--- config.mk ---
export PLATFORM = asap7
export DESIGN_NAME = pong_game_ctrl
export DESIGN_NICKNAME = d
export VERILOG_FILES = /design/src/rtl/pong_game_ctrl.sv
export SDC_FILE = /design/constraint.sdc
export NUM_CORES = 1
export LEC_CHECK = 0
export ABC_AREA = 1
export BUFFER_PORTS_ARGS = -buffer_cell BUFx2_ASAP7_75t_R
export CORE_MARGIN = 1.5
export CORE_UTILIZATION = 55
export CORNER = TC
export DETAILED_ROUTE_END_ITERATION = 7
export PLACE_DENSITY = 0.76
export SETUP_SLACK_MARGIN = 10.0
export SLEW_MARGIN = 0
export SYNTH_ARGS = -nofsm -noshare
export SYNTH_HDL_FRONTEND = slang
export SYNTH_SLANG_ARGS = --single-unit
export TNS_END_PERCENT = 30
--- constraint.sdc ---
# times in ps, capacitances in fF
create_clock -name clk -period 1100 [get_ports clk]
set_input_delay 0 -clock clk [delete_from_list [all_inputs] [get_ports clk]]
set_output_delay 0 -clock clk [all_outputs]
set_load 10 [all_outputs]
--- src/rtl/pong_game_ctrl.sv ---
// Pong game sequencer: movement tick, ball position/direction, paddle collision,
// scoring and the IDLE/SERVE/PLAY/OVER flow. Every output comes straight from a flop.
module pong_game_ctrl #(
    parameter int CLKS_PER_MOVE     = 250000,
    parameter int SERVE_DELAY_MOVES = 120,
    parameter int WIN_SCORE         = 7,
    parameter int BALL_SIZE         = 16,
    parameter int PADDLE_W          = 8,
    parameter int PADDLE_H          = 64,
    parameter int PADDLE_X_L        = 16,
    parameter int PADDLE_X_R        = 616,
    parameter int SCREEN_W          = 640,
    parameter int SCREEN_H          = 480
) (
    input  logic       clk,
    input  logic       rst_n,
    input  logic       start,
    input  logic [9:0] paddle_l_y,
    input  logic [9:0] paddle_r_y,
    output logic [9:0] ball_x,
    output logic [9:0] ball_y,
    output logic [3:0] score_l,
    output logic [3:0] score_r,
    output logic [1:0] state,
    output logic       point,
    output logic       winner
);

    localparam int TW = (CLKS_PER_MOVE > 1) ? $clog2(CLKS_PER_MOVE) : 1;
    localparam int SW = (SERVE_DELAY_MOVES > 1) ? $clog2(SERVE_DELAY_MOVES) : 1;

    localparam logic [TW-1:0] TICK_LAST  = TW'(CLKS_PER_MOVE - 1);
    localparam logic [SW-1:0] SERVE_LAST = SW'(SERVE_DELAY_MOVES - 1);
    localparam logic [9:0]    CENTRE_X   = 10'(SCREEN_W / 2 - BALL_SIZE / 2);
    localparam logic [9:0]    CENTRE_Y   = 10'(SCREEN_H / 2 - BALL_SIZE / 2);
    localparam logic [9:0]    X_MAX      = 10'(SCREEN_W - BALL_SIZE);
    localparam logic [9:0]    Y_MAX      = 10'(SCREEN_H - BALL_SIZE);
    localparam logic [9:0]    FACE_L_X   = 10'(PADDLE_X_L + PADDLE_W);
    localparam logic [10:0]   FACE_R_X   = 11'(PADDLE_X_R);
    localparam logic [10:0]   BALL_SZ11  = 11'(BALL_SIZE);
    localparam logic [10:0]   PAD_H11    = 11'(PADDLE_H);
    localparam logic [3:0]    WIN_VAL    = 4'(WIN_SCORE);

    typedef enum logic [1:0] {
        ST_IDLE  = 2'd0,
        ST_SERVE = 2'd1,
        ST_PLAY  = 2'd2,
        ST_OVER  = 2'd3
    } state_t;

    // dx_r/dy_r: 1 means +1 (right/down), 0 means -1 (left/up)
    state_t        state_r, state_n;
    logic [TW-1:0] tick_cnt_r;
    logic [SW-1:0] serve_cnt_r, serve_cnt_n;
    logic [9:0]    ball_x_r, ball_x_n;
    logic [9:0]    ball_y_r, ball_y_n;
    logic          dx_r, dx_n;
    logic          dy_r, dy_n;
    logic [3:0]    score_l_r, score_l_n;
    logic [3:0]    score_r_r, score_r_n;
    logic          point_r, point_n;
    logic          winner_r, winner_n;

    logic          tick_s;
    logic          dx_upd_s, dy_upd_s;
    logic          overlap_l_s, overlap_r_s;
    logic          hit_l_s, hit_r_s;
    logic          miss_l_s, miss_r_s;
    logic [3:0]    score_l_inc_s, score_r_inc_s;
    logic [10:0]   ball_y11_s, ball_x11_s;

    assign tick_s = (tick_cnt_r == TICK_LAST);

    // Free-running movement tick divider, active in every state
    always_ff @(posedge clk or negedge rst_n) begin
        if (!rst_n) begin
            tick_cnt_r <= {TW{1'b0}};
        end else if (tick_s) begin
            tick_cnt_r <= {TW{1'b0}};
        end else begin
            tick_cnt_r <= tick_cnt_r + {{(TW-1){1'b0}}, 1'b1};
        end
    end

    // Collision and miss detection from registered position/direction
    always_comb begin
        ball_x11_s    = {1'b0, ball_x_r};
        ball_y11_s    = {1'b0, ball_y_r};
        overlap_l_s   = ((ball_y11_s + BALL_SZ11) > {1'b0, paddle_l_y}) &&
                        (ball_y11_s < ({1'b0, paddle_l_y} + PAD_H11));
        overlap_r_s   = ((ball_y11_s + BALL_SZ11) > {1'b0, paddle_r_y}) &&
                        (ball_y11_s < ({1'b0, paddle_r_y} + PAD_H11));
        hit_l_s       = !dx_r && (ball_x_r == FACE_L_X) && overlap_l_s;
        hit_r_s       = dx_r && ((ball_x11_s + BALL_SZ11) == FACE_R_X) && overlap_r_s;
        miss_l_s      = !dx_r && (ball_x_r == 10'd0);
        miss_r_s      = dx_r && (ball_x_r == X_MAX);
        score_l_inc_s = score_l_r + 4'd1;
        score_r_inc_s = score_r_r + 4'd1;

        if (ball_y_r == 10'd0) begin
            dy_upd_s = 1'b1;
        end else if (ball_y_r == Y_MAX) begin
            dy_upd_s = 1'b0;
        end else begin
            dy_upd_s = dy_r;
        end

        if (hit_l_s) begin
            dx_upd_s = 1'b1;
        end else if (hit_r_s) begin
            dx_upd_s = 1'b0;
        end else begin
            dx_upd_s = dx_r;
        end
    end

    // Game flow next-state and datapath updates
    always_comb begin
        state_n     = state_r;
        serve_cnt_n = serve_cnt_r;
        ball_x_n    = ball_x_r;
        ball_y_n    = ball_y_r;
        dx_n        = dx_r;
        dy_n        = dy_r;
        score_l_n   = score_l_r;
        score_r_n   = score_r_r;
        point_n     = 1'b0;
        winner_n    = winner_r;

        case (state_r)
            ST_IDLE: begin
                score_l_n   = 4'd0;
                score_r_n   = 4'd0;
                ball_x_n    = CENTRE_X;
                ball_y_n    = CENTRE_Y;
                serve_cnt_n = {SW{1'b0}};
                if (start) begin
                    state_n = ST_SERVE;
                end else begin
                    state_n = ST_IDLE;
                end
            end

            ST_SERVE: begin
                ball_x_n = CENTRE_X;
                ball_y_n = CENTRE_Y;
                if (tick_s && (serve_cnt_r == SERVE_LAST)) begin
                    state_n     = ST_PLAY;
                    serve_cnt_n = {SW{1'b0}};
                end else if (tick_s) begin
                    serve_cnt_n = serve_cnt_r + {{(SW-1){1'b0}}, 1'b1};
                end else begin
                    serve_cnt_n = serve_cnt_r;
                end
            end

            ST_PLAY: begin
                if (tick_s && miss_l_s) begin
                    score_r_n = score_r_inc_s;
                    point_n   = 1'b1;
                    if (score_r_inc_s == WIN_VAL) begin
                        state_n  = ST_OVER;
                        winner_n = 1'b1;
                    end else begin
                        state_n     = ST_SERVE;
                        ball_x_n    = CENTRE_X;
                        ball_y_n    = CENTRE_Y;
                        serve_cnt_n = {SW{1'b0}};
                        dx_n        = 1'b0;
                        dy_n        = 1'b0;
                    end
                end else if (tick_s && miss_r_s) begin
                    score_l_n = score_l_inc_s;
                    point_n   = 1'b1;
                    if (score_l_inc_s == WIN_VAL) begin
                        state_n  = ST_OVER;
                        winner_n = 1'b0;
                    end else begin
                        state_n     = ST_SERVE;
                        ball_x_n    = CENTRE_X;
                        ball_y_n    = CENTRE_Y;
                        serve_cnt_n = {SW{1'b0}};
                        dx_n        = 1'b1;
                        dy_n        = 1'b0;
                    end
                end else if (tick_s) begin
                    // Reversal is applied before the step, so the edges never wrap
                    dx_n     = dx_upd_s;
                    dy_n     = dy_upd_s;
                    ball_x_n = dx_upd_s ? (ball_x_r + 10'd1) : (ball_x_r - 10'd1);
                    ball_y_n = dy_upd_s ? (ball_y_r + 10'd1) : (ball_y_r - 10'd1);
                end else begin
                    state_n = ST_PLAY;
                end
            end

            ST_OVER: begin
                if (start) begin
                    state_n     = ST_SERVE;
                    score_l_n   = 4'd0;
                    score_r_n   = 4'd0;
                    ball_x_n    = CENTRE_X;
                    ball_y_n    = CENTRE_Y;
                    serve_cnt_n = {SW{1'b0}};
                    dx_n        = 1'b1;
                    dy_n        = 1'b0;
                end else begin
                    state_n = ST_OVER;
                end
            end

            default: begin
                state_n = ST_IDLE;
            end
        endcase
    end

    // Game state registers
    always_ff @(posedge clk or negedge rst_n) begin
        if (!rst_n) begin
            state_r     <= ST_IDLE;
            serve_cnt_r <= {SW{1'b0}};
            ball_x_r    <= CENTRE_X;
            ball_y_r    <= CENTRE_Y;
            dx_r        <= 1'b1;
            dy_r        <= 1'b0;
            score_l_r   <= 4'd0;
            score_r_r   <= 4'd0;
            point_r     <= 1'b0;
            winner_r    <= 1'b0;
        end else begin
            state_r     <= state_n;
            serve_cnt_r <= serve_cnt_n;
            ball_x_r    <= ball_x_n;
            ball_y_r    <= ball_y_n;
            dx_r        <= dx_n;
            dy_r        <= dy_n;
            score_l_r   <= score_l_n;
            score_r_r   <= score_r_n;
            point_r     <= point_n;
            winner_r    <= winner_n;
        end
    end

    assign ball_x  = ball_x_r;
    assign ball_y  = ball_y_r;
    assign score_l = score_l_r;
    assign score_r = score_r_r;
    assign state   = state_r;
    assign point   = point_r;
    assign winner  = winner_r;

endmodule
--- asap7_excerpts/config.mk ---
# Excerpt of asap7/config.mk
# A value set with ?= is a default, which the design's own settings replace.
export DONT_USE_CELLS          = *x1p*_ASAP7* *xp*_ASAP7*
export DONT_USE_CELLS          += SDF* ICG*
export IO_PLACER_H             ?= M4
export IO_PLACER_V             ?= M5
export PLACE_DENSITY ?= 0.60
export MIN_ROUTING_LAYER       ?= M2
export MIN_CLK_ROUTING_LAYER   ?= M4
export MAX_ROUTING_LAYER       ?= M7
--- asap7_excerpts/tech.lef ---
# Excerpt of asap7/lef/asap7_tech_1x_201209.lef
LAYER M1
  TYPE ROUTING ;
  DIRECTION VERTICAL ;
  PITCH 0.036 ;
  WIDTH 0.018 ;
END M1
LAYER M2
  TYPE ROUTING ;
  DIRECTION HORIZONTAL ;
  WIDTH 0.018 ;
  PITCH 0.045 0.036 ;
END M2
LAYER M3
  TYPE ROUTING ;
  DIRECTION VERTICAL ;
  PITCH 0.036 ;
  WIDTH 0.018 ;
END M3
LAYER M4
  TYPE ROUTING ;
  DIRECTION HORIZONTAL ;
  PITCH 0.048 ;
  WIDTH 0.024 ;
END M4
LAYER M5
  TYPE ROUTING ;
  DIRECTION VERTICAL ;
  PITCH 0.048 ;
  WIDTH 0.024 ;
END M5
LAYER M6
  TYPE ROUTING ;
  DIRECTION HORIZONTAL ;
  PITCH 0.064 ;
  WIDTH 0.032 ;
END M6
LAYER M7
  TYPE ROUTING ;
  DIRECTION VERTICAL ;
  PITCH 0.064 ;
  WIDTH 0.032 ;
  TYPE ROUTING ;
  DIRECTION VERTICAL ;
END M7
# Excerpt of asap7/lef/asap7sc7p5t_28_R_1x_220121a.lef
SITE asap7sc7p5t
  CLASS CORE ;
  SIZE 0.054 BY 0.270 ;
END asap7sc7p5t
--- asap7_excerpts/setRC.tcl ---
# Excerpt of asap7/setRC.tcl
# Resistance in kohm and capacitance in fF, per um of wire. Final timing uses extracted values instead.
set_layer_rc -layer M2 -resistance 4.62311E-02 -capacitance 1.84542E-01
set_layer_rc -layer M3 -resistance 3.63251E-02 -capacitance 1.53955E-01
set_layer_rc -layer M4 -resistance 2.03083E-02 -capacitance 1.89434E-01
set_layer_rc -layer M5 -resistance 1.93005E-02 -capacitance 1.71593E-01
set_layer_rc -layer M6 -resistance 1.18619E-02 -capacitance 1.76146E-01
set_layer_rc -layer M7 -resistance 1.25311E-02 -capacitance 1.47030E-01
set_wire_rc -signal -resistance 3.23151E-02 -capacitance 1.73323E-01
set_wire_rc -clock -resistance 5.13971E-02 -capacitance 1.44549E-01
--- asap7_excerpts/cells.lib ---
/* Excerpt of the cell library that the flow read, with its values unchanged. It holds, for a
   selection of cell families, the type with the most instances after synthesis (run 1). Some cells
   of the worst setup path after layout (run 1) are included. Delay tables are given for some arcs
   of that path. Further tables are examples, with their first few index points only. Units and
   nominal conditions, the same in each file, are given once. Other cells, attributes and tables are
   omitted. */
/* asap7/lib/NLDM/asap7sc7p5t_INVBUF_RVT_TT_nldm_220122.lib.gz */
library (asap7sc7p5t_INVBUF_RVT_TT_nldm_211120) {
  delay_model : table_lookup;
  capacitive_load_unit (1,ff);
  leakage_power_unit : "1pW";
  time_unit : "1ps";
  voltage_unit : "1V";
  nom_temperature : 25;
  nom_voltage : 0.7;
  operating_conditions (PVT_0P7V_25C) {
    process : 1;
    temperature : 25;
    voltage : 0.7;
  }
  cell (INVx1_ASAP7_75t_R) {
    area : 0.04374;
    leakage_power () {
      value : 51.1588;
    }
    pin (Y) {
      direction : output;
      function : "!A";
    }
    pin (A) {
      direction : input;
      capacitance : 0.619928;
    }
  }
}
/* asap7/lib/NLDM/asap7sc7p5t_OA_RVT_TT_nldm_211120.lib.gz */
library (asap7sc7p5t_OA_RVT_TT_nldm_211120) {
  cell (OAI21x1_ASAP7_75t_R) {
    area : 0.11664;
    leakage_power () {
      value : 140.085;
    }
    pin (Y) {
      direction : output;
      function : "(!A1 * !A2) + (!B)";
    }
    pin (A1) {
      direction : input;
      capacitance : 1.1124;
    }
    pin (A2) {
      direction : input;
      capacitance : 0.952497;
    }
    pin (B) {
      direction : input;
      capacitance : 1.25069;
    }
  }
}
/* asap7/lib/NLDM/asap7sc7p5t_SEQ_RVT_TT_nldm_220123.lib */
library (asap7sc7p5t_SEQ_RVT_TT_nldm_220123) {
  lu_table_template (delay_template_7x7) {
    variable_1 : input_net_transition;
    variable_2 : total_output_net_capacitance;
  }
  power_lut_template (passive_power_template_7x1) {
    variable_1 : input_transition_time;
  }
  cell (DFFASRHQNx1_ASAP7_75t_R) {
    area : 0.37908;
    leakage_power () {
      value : 288.555;
    }
    pin (QN) {
      direction : output;
      function : "IQN";
      timing () {
        related_pin : "CLK";
        timing_sense : non_unate;
        timing_type : rising_edge;
        cell_rise (delay_template_7x7) {
          index_1 ("5, 10, 20, 40, 80, 160, 320");
          index_2 ("0.72, 1.44, 2.88, 5.76, 11.52, 23.04, 46.08");
          values ( \
            "51.286, 56.4726, 65.0016, 79.1087, 103.387, 149.391, 240.437", \
            "53.0107, 58.1956, 66.7304, 80.8384, 105.117, 151.12, 242.151", \
            "56.3661, 61.5683, 70.0939, 84.197, 108.496, 154.343, 245.679", \
            "61.9452, 67.1315, 75.668, 89.7751, 114.05, 160.054, 251.087", \
            "69.8395, 75.034, 83.5705, 97.6775, 121.97, 167.944, 259.157", \
            "80.5917, 85.7686, 94.3048, 108.414, 132.658, 178.637, 269.669", \
            "94.6007, 99.7828, 108.309, 122.414, 146.703, 192.672, 283.54" \
          );
        }
      }
    }
    pin (CLK) {
      direction : input;
      capacitance : 0.462899;
      internal_power () {
        when : "(!D * !RESETN * !SETN * !QN)";
        rise_power (passive_power_template_7x1) {
          index_1 ("5, 10, 20");
          values ( \
            "0.267014, 0.264108, 0.259228" \
          );
        }
      }
    }
    pin (D) {
      direction : input;
      capacitance : 0.561679;
    }
    pin (RESETN) {
      direction : input;
      capacitance : 0.73979;
    }
    pin (SETN) {
      direction : input;
      capacitance : 1.07945;
    }
    ff (IQN,IQNN) {
      clear : "!SETN";
      clocked_on : "CLK";
      next_state : "!D";
      preset : "!RESETN";
    }
  }
}
/* asap7/lib/NLDM/asap7sc7p5t_SIMPLE_RVT_TT_nldm_211120.lib.gz */
library (asap7sc7p5t_SIMPLE_RVT_TT_nldm_211120) {
  lu_table_template (delay_template_7x7_x1) {
    variable_1 : input_net_transition;
    variable_2 : total_output_net_capacitance;
  }
  cell (NAND2x1_ASAP7_75t_R) {
    area : 0.08748;
    leakage_power () {
      value : 91.2355;
    }
    pin (Y) {
      direction : output;
      function : "(!A) + (!B)";
    }
    pin (A) {
      direction : input;
      capacitance : 0.990183;
    }
    pin (B) {
      direction : input;
      capacitance : 0.990331;
    }
  }
  cell (NAND2x2_ASAP7_75t_R) {
    area : 0.1458;
    pin (Y) {
      direction : output;
      function : "(!A) + (!B)";
      timing () {
        related_pin : "A";
        timing_sense : negative_unate;
        timing_type : combinational;
        cell_rise (delay_template_7x7_x1) {
          index_1 ("5, 10, 20, 40, 80, 160, 320");
          index_2 ("1.44, 2.88, 5.76, 11.52, 23.04, 46.08, 92.16");
          values ( \
            "10.308, 13.3441, 19.0595, 30.568, 53.4593, 99.1586, 190.513", \
            "12.0015, 14.9962, 20.89, 32.3737, 55.2773, 100.898, 192.259", \
            "15.6461, 18.69, 24.5359, 36.0475, 58.9927, 104.532, 195.885", \
            "21.1904, 25.2834, 32.0861, 43.7188, 66.3631, 112.205, 203.298", \
            "28.903, 34.6813, 43.8463, 58.3173, 81.7271, 126.992, 217.873", \
            "40.2223, 47.9293, 60.3941, 80.5302, 110.895, 157.637, 248.58", \
            "56.9282, 67.1518, 84.3181, 111.403, 153.341, 214.891, 310.729" \
          );
        }
      }
    }
    pin (A) {
      direction : input;
      capacitance : 1.92205;
    }
    pin (B) {
      direction : input;
      capacitance : 2.03952;
    }
  }
  cell (NOR2x1_ASAP7_75t_R) {
    area : 0.08748;
    leakage_power () {
      value : 82.0628;
    }
    pin (Y) {
      direction : output;
      function : "(!A * !B)";
    }
    pin (A) {
      direction : input;
      capacitance : 1.00136;
    }
    pin (B) {
      direction : input;
      capacitance : 1.01718;
    }
  }
  cell (NOR2x2_ASAP7_75t_R) {
    area : 0.1458;
    pin (Y) {
      direction : output;
      function : "(!A * !B)";
      timing () {
        related_pin : "A";
        timing_sense : negative_unate;
        timing_type : combinational;
        cell_fall (delay_template_7x7_x1) {
          index_1 ("5, 10, 20, 40, 80, 160, 320");
          index_2 ("1.44, 2.88, 5.76, 11.52, 23.04, 46.08, 92.16");
          values ( \
            "8.76278, 11.2455, 16.0231, 25.4734, 44.2764, 81.7924, 156.787", \
            "10.4477, 12.9059, 17.7242, 27.2258, 45.9804, 83.4659, 158.431", \
            "13.5865, 16.426, 21.2654, 30.7164, 49.3939, 86.9304, 161.945", \
            "18.053, 21.9103, 27.9938, 37.7915, 56.8479, 94.0475, 168.771", \
            "24.284, 29.2631, 37.7358, 50.7992, 71.1425, 108.77, 183.167", \
            "32.8852, 39.7277, 51.1371, 69.0059, 96.1744, 137.75, 212.391", \
            "44.9719, 53.9471, 69.1675, 93.7369, 130.099, 186.405, 269.296" \
          );
        }
      }
    }
    pin (A) {
      direction : input;
      capacitance : 1.93079;
    }
    pin (B) {
      direction : input;
      capacitance : 2.05083;
    }
  }
}
# The excerpt's cells in the synthesized netlist (run 1)
# synth_cell_usage
cell_type	n	area_um2
INVx1	119	5.205
NAND2x1	67	5.861
NOR2x1	61	5.336
DFFASRHQNx1	59	22.366
OAI21x1	50	5.832
NOR2x2	7	1.021
NAND2x2	4	0.583
other types (34)	315	36.596
total	682	82.800

# Cell delays on the worst setup path of the routed design (run 1)
# Extracted parasitics: loads include the wires, and delays are computed at the effective capacitance, not at the whole load.
# layout_launch
path_kind	register to register
launch_clk_at_ps	61.3
# layout_arcs
cell_type	arc	edge_in_out	wire_delay_in_ps	in_slew_ps	output_load_fF	arc_delay_ps	t_out_ps
DFFASRHQNx1	CLK -> QN	rise -> rise	0.0	20.4	12.30	111.4	172.7
NOR2x2	A -> Y	rise -> fall	0.7	121.9	9.07	53.3	226.7
NAND2x2	A -> Y	fall -> rise	0.9	62.2	2.10	27.7	255.3
NOR2x2	B -> Y	rise -> fall	0.2	27.8	9.61	28.4	283.9
FAx1	CI -> SN	fall -> fall	0.7	61.5	2.00	77.9	362.5
INVx1	A -> Y	fall -> rise	0.1	64.4	1.32	24.2	386.8
OAI21x1	B -> Y	rise -> fall	0.1	27.7	2.48	20.1	407.0
NOR2x1	A -> Y	fall -> rise	0.2	34.0	2.05	22.1	429.3
AOI21x1	A1 -> Y	rise -> fall	0.3	27.5	1.48	16.6	446.2
OAI21x1	B -> Y	fall -> rise	0.2	18.6	1.56	12.1	458.5
NAND3x1	A -> Y	rise -> fall	0.2	22.2	3.39	19.6	478.4
NAND2x2	A -> Y	fall -> rise	0.4	29.1	16.50	47.4	526.2
XOR2x2	A -> Y	rise -> fall	4.1	86.1	1.86	41.1	571.4
INVx1	A -> Y	fall -> rise	0.2	14.7	3.22	20.3	591.9
NAND2x1	B -> Y	rise -> fall	0.2	32.2	1.16	14.0	606.1
NOR2x1	A -> Y	fall -> rise	0.1	16.0	1.07	14.0	620.1
AOI21x1	A2 -> Y	rise -> fall	0.1	15.1	1.68	12.9	633.2
OR2x2	B -> Y	fall -> fall	0.1	19.7	1.12	26.4	659.7
AOI21x1	A2 -> Y	fall -> rise	0.1	10.5	0.83	12.2	672.0
# layout_path_end
arrival_time_ps	672.1
required_time_ps	1143.9
slack_ps	471.8

==> summary.txt, run 1 <==
Status
  • Status: finished, violations left
  • Failing checks: hold timing

Clocking
  • TritonCTS sink count: 59
  • Clk Latency, worst-skew pair: between 60 and 70 ps
  • Clock Tree Buf Depth: 2
  • Post-CTS sizing: 0
  • CTS H-Tree Depth: 3
  • TritonCTS Buffers: 9
  • Clock transition at the registers of the reported paths: 20 ps
  • Clk root buf: BUFx4
  • TritonCTS clock tree: done

Critical path
  • Crit. End Element: flop
  • Launch point of the worst path: ball_y[4]$_DFFE_PN0P_
  • Cells on worst reg2reg path: 18
  • RR Startpoint: ball_y[4]$_DFFE_PN0P_
  • Reg2reg end: ball_x[8]$_DFFE_PN1P_
  • Critical path class: reg2reg
  • Worst EP required: around 1100 ps
  • FF-to-FF setup slack: 472 ps
  • Startpoint Class: flop
  • Critical Path AT: slightly below 700 ps
  • Setup crit end: ball_x[8]$_DFFE_PN1P_
  • Critical-path maximum fanout: 16

Floorplan
  • Die Y-Extent: ~15 um
  • Chip width: roughly 15 um
  • IO Pins: 55
  • Starting density of the core: ~57%
  • Core Rows: 44
  • DIE AREA: about 230 um^2
  • Core Region: approximately 140 um^2

Drt
  • Via count: about 6,000
  • DRT antenna net count: 0
  • Drt via density: 6.82
  • Wire length on M2: around 610 um
  • Detail-routed net length per standard cell: 1.84 um
  • DRT Wirelength: ~1.6 mm
  • DR pass1 iterations: 4
  • DRC viols: 0
  • Initial drt markers: around 150
  • M3 WL: about 860 um
  • M4 wire len: 111 um

Layout
  • Net count, final: ~810
  • Most frequent cells in the layout: 119 x INVx1, 67 x NAND2x1, 61 x NOR2x1
  • P&R area growth vs syn: 11.5%
  • ANT cells: 0
  • Share of cells above drive strength 1: 27.0%
  • Commonest non-fill, non-tap cell in the layout: INVx1
  • Fillers: 782

Yosys
  • Mean post-synth cell area: roughly 0.12 um^2
  • Post-Synthesis Cells: a little under 700
  • Sequential cell area fraction in the yosys report: about 27%
  • Top FF cell, synth: DFFASRHQNx1
  • Seq cells post-synth: ~60
  • FFs w/ async S/R, synth: 100%
  • Distinct cells, synth: 41
  • Synth Warn #: 1
  • Synth Cell Area: approximately 83 um^2

Placed design
  • Final RePlAce weighted congestion: around 0.56
  • DP HPWL: about 1.3 mm
  • Buffers on Ports: 54

STA
  • Final setup viols: 0
  • Max Fclk: roughly 1600 MHz
  • Final TNS setup: 0 ps
  • Worst relative slew slack: between 40% and 50%
  • Max-slew violations: 0
  • Hold slack: -0.827 ps
  • Final min period: 628 ps
  • Worst-margin pin slew: around 190 ps
  • Setup Skew: 3.98 ps
  • Crit share post-route: approximately 57%
  • Hold Vio Cnt, Final: 3
  • Unrepaired setup endpoints after global routing: no

Global routing
  • Grt total ovfl: 0
  • First-pass GRT wire length: roughly 2.7 mm
  • Total GRT Usage: 8.78%
  • Vias in the first global route: roughly 5,700
  • Largest net degree at the start of global routing: 60

Pwr
  • VDD IR max: about 0.64 mV
  • Static Leak: 79.9 nW
  • Design Power: around 0.12 mW
  • Power Density: roughly 1300 mW/mm^2

Run
  • Max-cap violations: 0

Hold path
  • HP Class: in2async
[metrics by stage]
stage | hold WS [ps] | utilization [%] | setup WS, ps | instance area (um^2) | cells
5_1_grt | 1.11 | 63.7 | 443 | 92.3 | 882
2_1_floorplan | -26.7 | - | 585 | 85.3 | 740
3_5_place_dp | 49.7 | 62.0 | 474 | 89.9 | 863
4_1_cts | 0.519 | 63.7 | 475 | 92.3 | 882
3_3_place_gp | 46.9 | 62.0 | 493 | 89.9 | 863
6_report | -0.827 | 63.7 | 472 | 92.3 | 882
[cell families after synthesis]
logic type | Yosys count | share of synthesized area [%]
flops | 59 | 27.0
xor+xnor | 61 | 11.9
buf+inv | 148 | 9.40
compound gates | 156 | 20.9
fa+ha+maj | 9 | 1.60
other cells | 1 | 0.0528
simple gates | 248 | 29.1
[power breakdown]
part | internal [mW] | leakage, nW | switching [mW]
clock network | 0.0362 | 2.88 | 0.0240
registers | 0.0398 | 9.43 | 0
logic | 0.00601 | 67.5 | 0.0108
[area by class of cell]
class | instances | area, um^2 | share of cell area [%]
Clock buffer | 15 | 2.08 | 2.26
Clock inverter | 1 | 0.0875 | 0.0948
Inverter | 128 | 5.77 | 6.25
Multi-Input combinational cell | 474 | 52.6 | 57.0
Sequential cell | 59 | 22.4 | 24.2
Tap cell | 88 | 2.57 | 2.78
Tie cell | 59 | 2.58 | 2.80
Timing Repair Buffer | 58 | 4.24 | 4.60
[sequential cells by signal (all words and copies together) (netlist names)]
name / count
ball_x: 10
ball_y: 10
dx_r: 1
dy_r: 1
point: 1
score_l: 4
score_r: 4
serve_cnt_r: 7
state: 2
tick_cnt_r: 18
winner: 1
[worst max-delay path, cell delays in order, from the launching register on]
cell         delay (ps)
DFFASRHQNx1         111
NOR2x2               53
NAND2x2              28
NOR2x2               28
FAx1                 78
INVx1                24
OAI21x1              20
NOR2x1               22
AOI21x1              17
OAI21x1              12
NAND3x1              20
NAND2x2              47
XOR2x2               41
INVx1                20
NAND2x1              14
NOR2x1               14
AOI21x1              13
OR2x2                26
AOI21x1              12
[routing by layer]
| layer | vias to the layer above | GRT usage [%] | share of wire [%] |
|---|---|---|---|
| M7 | - | 0 | 0 |
| M3 | 277 | 19.0 | 53 |
| M1 | 2332 | - | - |
| M5 | 0 | 1.91 | 2.8 |
| M2 | 3355 | 19.3 | 37 |
| M4 | 51 | 2.04 | 6.8 |
| M6 | 0 | 0 | 0 |
[cell usage after synthesis (2+ instances only)]
library cell	number	share of area [%]
AND2x2	29	3.1
AND3x1	28	3.0
AND4x1	11	1.4
AND5x1	8	1.1
AO21x1	32	3.4
AO32x1	2	0.28
AOI21x1	39	5.5
AOI22x1	8	1.4
BUFx12f	2	0.63
BUFx2	12	1.1
BUFx3	4	0.42
DFFASRHQNx1	59	27
FAx1	2	0.49
INVx1	119	6.3
INVx2	7	0.49
MAJx2	7	1.1
NAND2x1	67	7.1
NAND2x2	4	0.70
NAND3x1	13	2.5
NOR2x1	61	6.4
NOR2x2	7	1.2
NOR3x1	5	0.97
OA21x2	20	2.5
OA22x2	2	0.35
OAI21x1	50	7.0
OR2x2	5	0.53
OR3x1	7	0.74
OR5x1	2	0.28
XNOR2x1	2	0.42
XNOR2x2	7	1.4
XOR2x1	3	0.63
XOR2x2	49	9.5
[what timing repair did]
action                                  CTS  global route
hold buffers                              3             0
setup buffers                             0             0
endpoints found under the setup margin    0             0
hold endpoints to repair                 52             0
[how the worst min path moves through the flow]
| stage | endpoint |
|---|---|
| floorplan | ball_x[3]$_DFFE_PN1P_ |
| global placement | state[0]$_DFFE_PN0P_ |
| detailed placement | state[0]$_DFFE_PN0P_ |
| CTS | tick_cnt_r[9]$_DFF_PN0_ |
| global route | tick_cnt_r[9]$_DFF_PN0_ |
| finish | tick_cnt_r[8]$_DFF_PN0_ |
No activity file was read; power rests on OpenSTA's default activity.
==> inputs of run 2 (changes only) <==
--- a/config.mk
+++ b/config.mk
@@ -5,13 +5,13 @@
 export SDC_FILE = /design/constraint.sdc
 export NUM_CORES = 1
 export LEC_CHECK = 0
-export ABC_AREA = 1
+export ABC_AREA = 0
 export BUFFER_PORTS_ARGS = -buffer_cell BUFx2_ASAP7_75t_R
 export CORE_MARGIN = 1.5
 export CORE_UTILIZATION = 55
 export CORNER = TC
 export DETAILED_ROUTE_END_ITERATION = 7
-export PLACE_DENSITY = 0.76
+export PLACE_DENSITY = 0.8
 export SETUP_SLACK_MARGIN = 10.0
 export SLEW_MARGIN = 0
 export SYNTH_ARGS = -nofsm -noshare
==> constraint.sdc (replaced) <==
# times in ps, capacitances in fF
create_clock -name clk -period 560 [get_ports clk]
set_input_delay 0 -clock clk [delete_from_list [all_inputs] [get_ports clk]]
set_output_delay 0 -clock clk [all_outputs]
set_load 10 [all_outputs]
==> run 2 against run 1 <==
Against the previous run: the run now ends clean; design area is 12% lower; critical path depth is 7 lower; first-iteration DRC count is 3.3% lower; global-route usage is 0.13 points lower.
==> summary.txt, run 2 <==
Drt
  • Drt via density: roughly 7.3
  • Initial drt markers: ~150
  • Via count: 5,439
  • DRC viols: 0
  • DRT Wirelength: about 1.4 mm
  • Detail-routed net length per standard cell: approximately 1.9 um
  • DRT antenna net count: 0
  • DR pass1 iterations: 4

Layout
  • Largest Register: tick_cnt_r
  • Share of cells above drive strength 1: between 30% and 40%
  • Storage element area: approximately 22 um^2
  • Commonest non-fill, non-tap cell in the layout: INVx1
  • Most frequent cells in the layout: 62 x INVx1, 61 x BUFx2, 59 x DFFASRHQNx1, 59 x TIEHIx1, 35 x NAND2x1
  • Final instance area: between 80 and 90 um^2
  • Net count, final: just under 700
  • ANT cells: 0
  • P&R area growth vs syn: 14.4%
  • Largest register FFs: 18
  • Fillers: 670
  • Area of the multi-input gates: between 40 and 50 um^2

STA
  • Final TNS setup: 0 ps
  • Unrepaired setup endpoints after global routing: no
  • Max Fclk: approximately 1900 MHz
  • Max-slew violations: 0
  • Crit share post-route: a little over nine tenths
  • Final min period: 525 ps
  • Hold Vio Cnt, Final: 0
  • Setup Skew: between 4 and 5 ps
  • Final setup viols: 0
  • Worst relative slew slack: between 50% and 60%
  • Worst-margin pin slew: between 100 and 150 ps

Pwr
  • VDD IR max: between 1.5 and 2 mV
  • Static Leak: about 70 nW
  • Power Density: 2580 mW/mm^2

Critical path
  • RR Startpoint: ball_y[8]$_DFFE_PN0P_
  • Critical-path maximum fanout: 13
  • Cells on worst reg2reg path: 11
  • Critical path class: reg2reg
  • Startpoint Class: flop
  • Reg2reg end: ball_x[8]$_DFFE_PN1P_
  • Crit. End Element: flop
  • Worst EP required: just over 600 ps
  • FF-to-FF setup slack: roughly 35 ps
  • Critical Path AT: 579 ps

Clocking
  • TritonCTS Buffers: 9
  • TritonCTS sink count: between 50 and 60
  • Post-CTS Hold Buffers: 6
  • Clock Tree Buf Depth: 2
  • Post-CTS sizing: 0
  • CTS H-Tree Depth: 3
  • Clock transition at the registers of the reported paths: ~21 ps
  • TritonCTS clock tree: done
  • Clk Latency, worst-skew pair: 62 ps
  • Post-CTS Setup Inserts: 0
  • Clk root buf: BUFx4

Yosys
  • Mean post-synth cell area: 0.131 um^2
  • Largest cells by area after synthesis: DFFASRHQNx1 32%, XNOR2x2 6.1%, NAND2x1 4.3%
  • Most common cell in the netlist: INVx1
  • FFs w/ async S/R, synth: 100%
  • List of most frequent post-synthesis cells: 62 x INVx1, 59 x DFFASRHQNx1, 35 x NAND2x1, 32 x AO21x1, 29 x AND3x1
  • Post-Synthesis Cells: 539
  • Synth Cell Area: between 70 and 80 um^2
  • Top FF cell, synth: DFFASRHQNx1
  • Seq cells post-synth: 59
  • Area leader, netlist: DFFASRHQNx1
  • Distinct cells, synth: 39
  • Top-area cell type share of the netlist area: between 30% and 40%
  • Synth Warn #: 1
  • Sequential cell area fraction in the yosys report: a little under a third

Placed design
  • Final RePlAce weighted congestion: approximately 0.56
  • DP HPWL: between 1 and 1.5 mm
  • Buffers on Ports: 54
  • Dpl cell area: roughly 79 um^2

Hold path
  • Hold Path Stages: 5
  • HP Class: in2reg
  • Min-delay src: start
  • Worst Hold Path EP: score_l[0]$_DFFE_PN0P_

Status
  • Status: finished, final reports clean

Floorplan
  • Core Region: 125 um^2
  • Chip width: approximately 14 um
  • Die Y-Extent: around 14 um
  • IO Pins: 55
  • Core Rows: 41
  • Starting density of the core: between 50% and 60%
  • DIE AREA: between 200 and 250 um^2

Global routing
  • Grt total ovfl: 0
  • Largest net degree at the start of global routing: 32
  • Vias in the first global route: roughly 5,000
  • Total GRT Usage: under 10%
  • First-pass GRT wire length: between 2 and 2.5 mm

Run
  • Max-cap violations: 0
==> run 2: cell count changes after synthesis, moves of 20 or more <==
cell     delta
NOR2x1     -45
XOR2x2     -33
AOI21x1    -28
XNOR2x2    +20
OAI21x1    -27
NAND2x1    -32
INVx1      -57
==> run 2: worst max-delay path by stage <==
stage / cells past startpoint / from / end
detailed placement: 11 / ball_y[8]$_DFFE_PN0P_ / ball_x[8]$_DFFE_PN1P_
CTS: 11 / ball_y[8]$_DFFE_PN0P_ / ball_x[8]$_DFFE_PN1P_
finish: 11 / ball_y[8]$_DFFE_PN0P_ / ball_x[8]$_DFFE_PN1P_
global placement: 11 / ball_y[8]$_DFFE_PN0P_ / ball_x[8]$_DFFE_PN1P_
global route: 11 / ball_y[7]$_DFFE_PN1P_ / ball_x[8]$_DFFE_PN1P_
floorplan: 12 / ball_y[9]$_DFFE_PN0P_ / ball_x[5]$_DFFE_PN1P_
==> run 2: layout make-up <==
class,instances,share of cell area [%]
Clock buffer,14,2.16
Clock inverter,2,0.216
Inverter,63,3.42
Multi-Input combinational cell,391,53.8
Sequential cell,59,27.6
Tap cell,82,2.95
Tie cell,59,3.18
Timing Repair Buffer,72,6.69
==> run 2: cells by family after synthesis <==
family | Yosys count | synth area share (%)
flip-flops | 59 | 31.6
other | 1 | 0.0617
adder cells (fa/ha/maj) | 7 | 1.50
buffers and inverters | 88 | 6.79
AO/OA/AOI/OAI | 136 | 23.0
XOR/XNOR | 46 | 10.5
AND/OR/NAND/NOR | 202 | 26.6
==> run 2: critical path: stages, from the launching register on <==
cell and delay [ps]:
DFFASRHQNx1 62, OR5x1 55, INVx1 24, FAx1 62, OR3x1 37, OR4x1 43, OA211x2 34, OR4x1 46
OA21x2 40, AND4x1 34, OR4x1 37, OA211x2 38
==> run 2: per-layer routing <==
layer / track usage (%) / wire (um)
M4: 2.27 / 135
M5: 2.04 / 44
M2: 19.7 / 516
M7: 0 / 0
M6: 0 / 0
M3: 18.0 / 746
==> run 2: metrics by stage <==
| step | util (%) | std cells | power, mW | hold slack (ps) | worst slack (ps) |
|---|---|---|---|---|---|
| after floorplan | - | 597 | 0.0973 | -26.7 | 30.9 |
| after global placement | 63.0 | 720 | 0.105 | 28.8 | 57.5 |
| after detailed placement | 63.0 | 720 | 0.105 | 29.2 | 47.0 |
| after CTS | 64.9 | 742 | 0.210 | 8.98 | 41.7 |
| after global routing | 64.9 | 742 | 0.216 | 9.90 | 22.0 |
| final | 64.9 | 742 | 0.209 | 11.0 | 35.5 |
==> run 2: power by group <==
group | internal [mW] | leakage (nW) | switching, mW
Combinational | 0.0109 | 57.8 | 0.0140
Sequential | 0.0789 | 9.50 | 0
Clock | 0.0588 | 2.44 | 0.0463
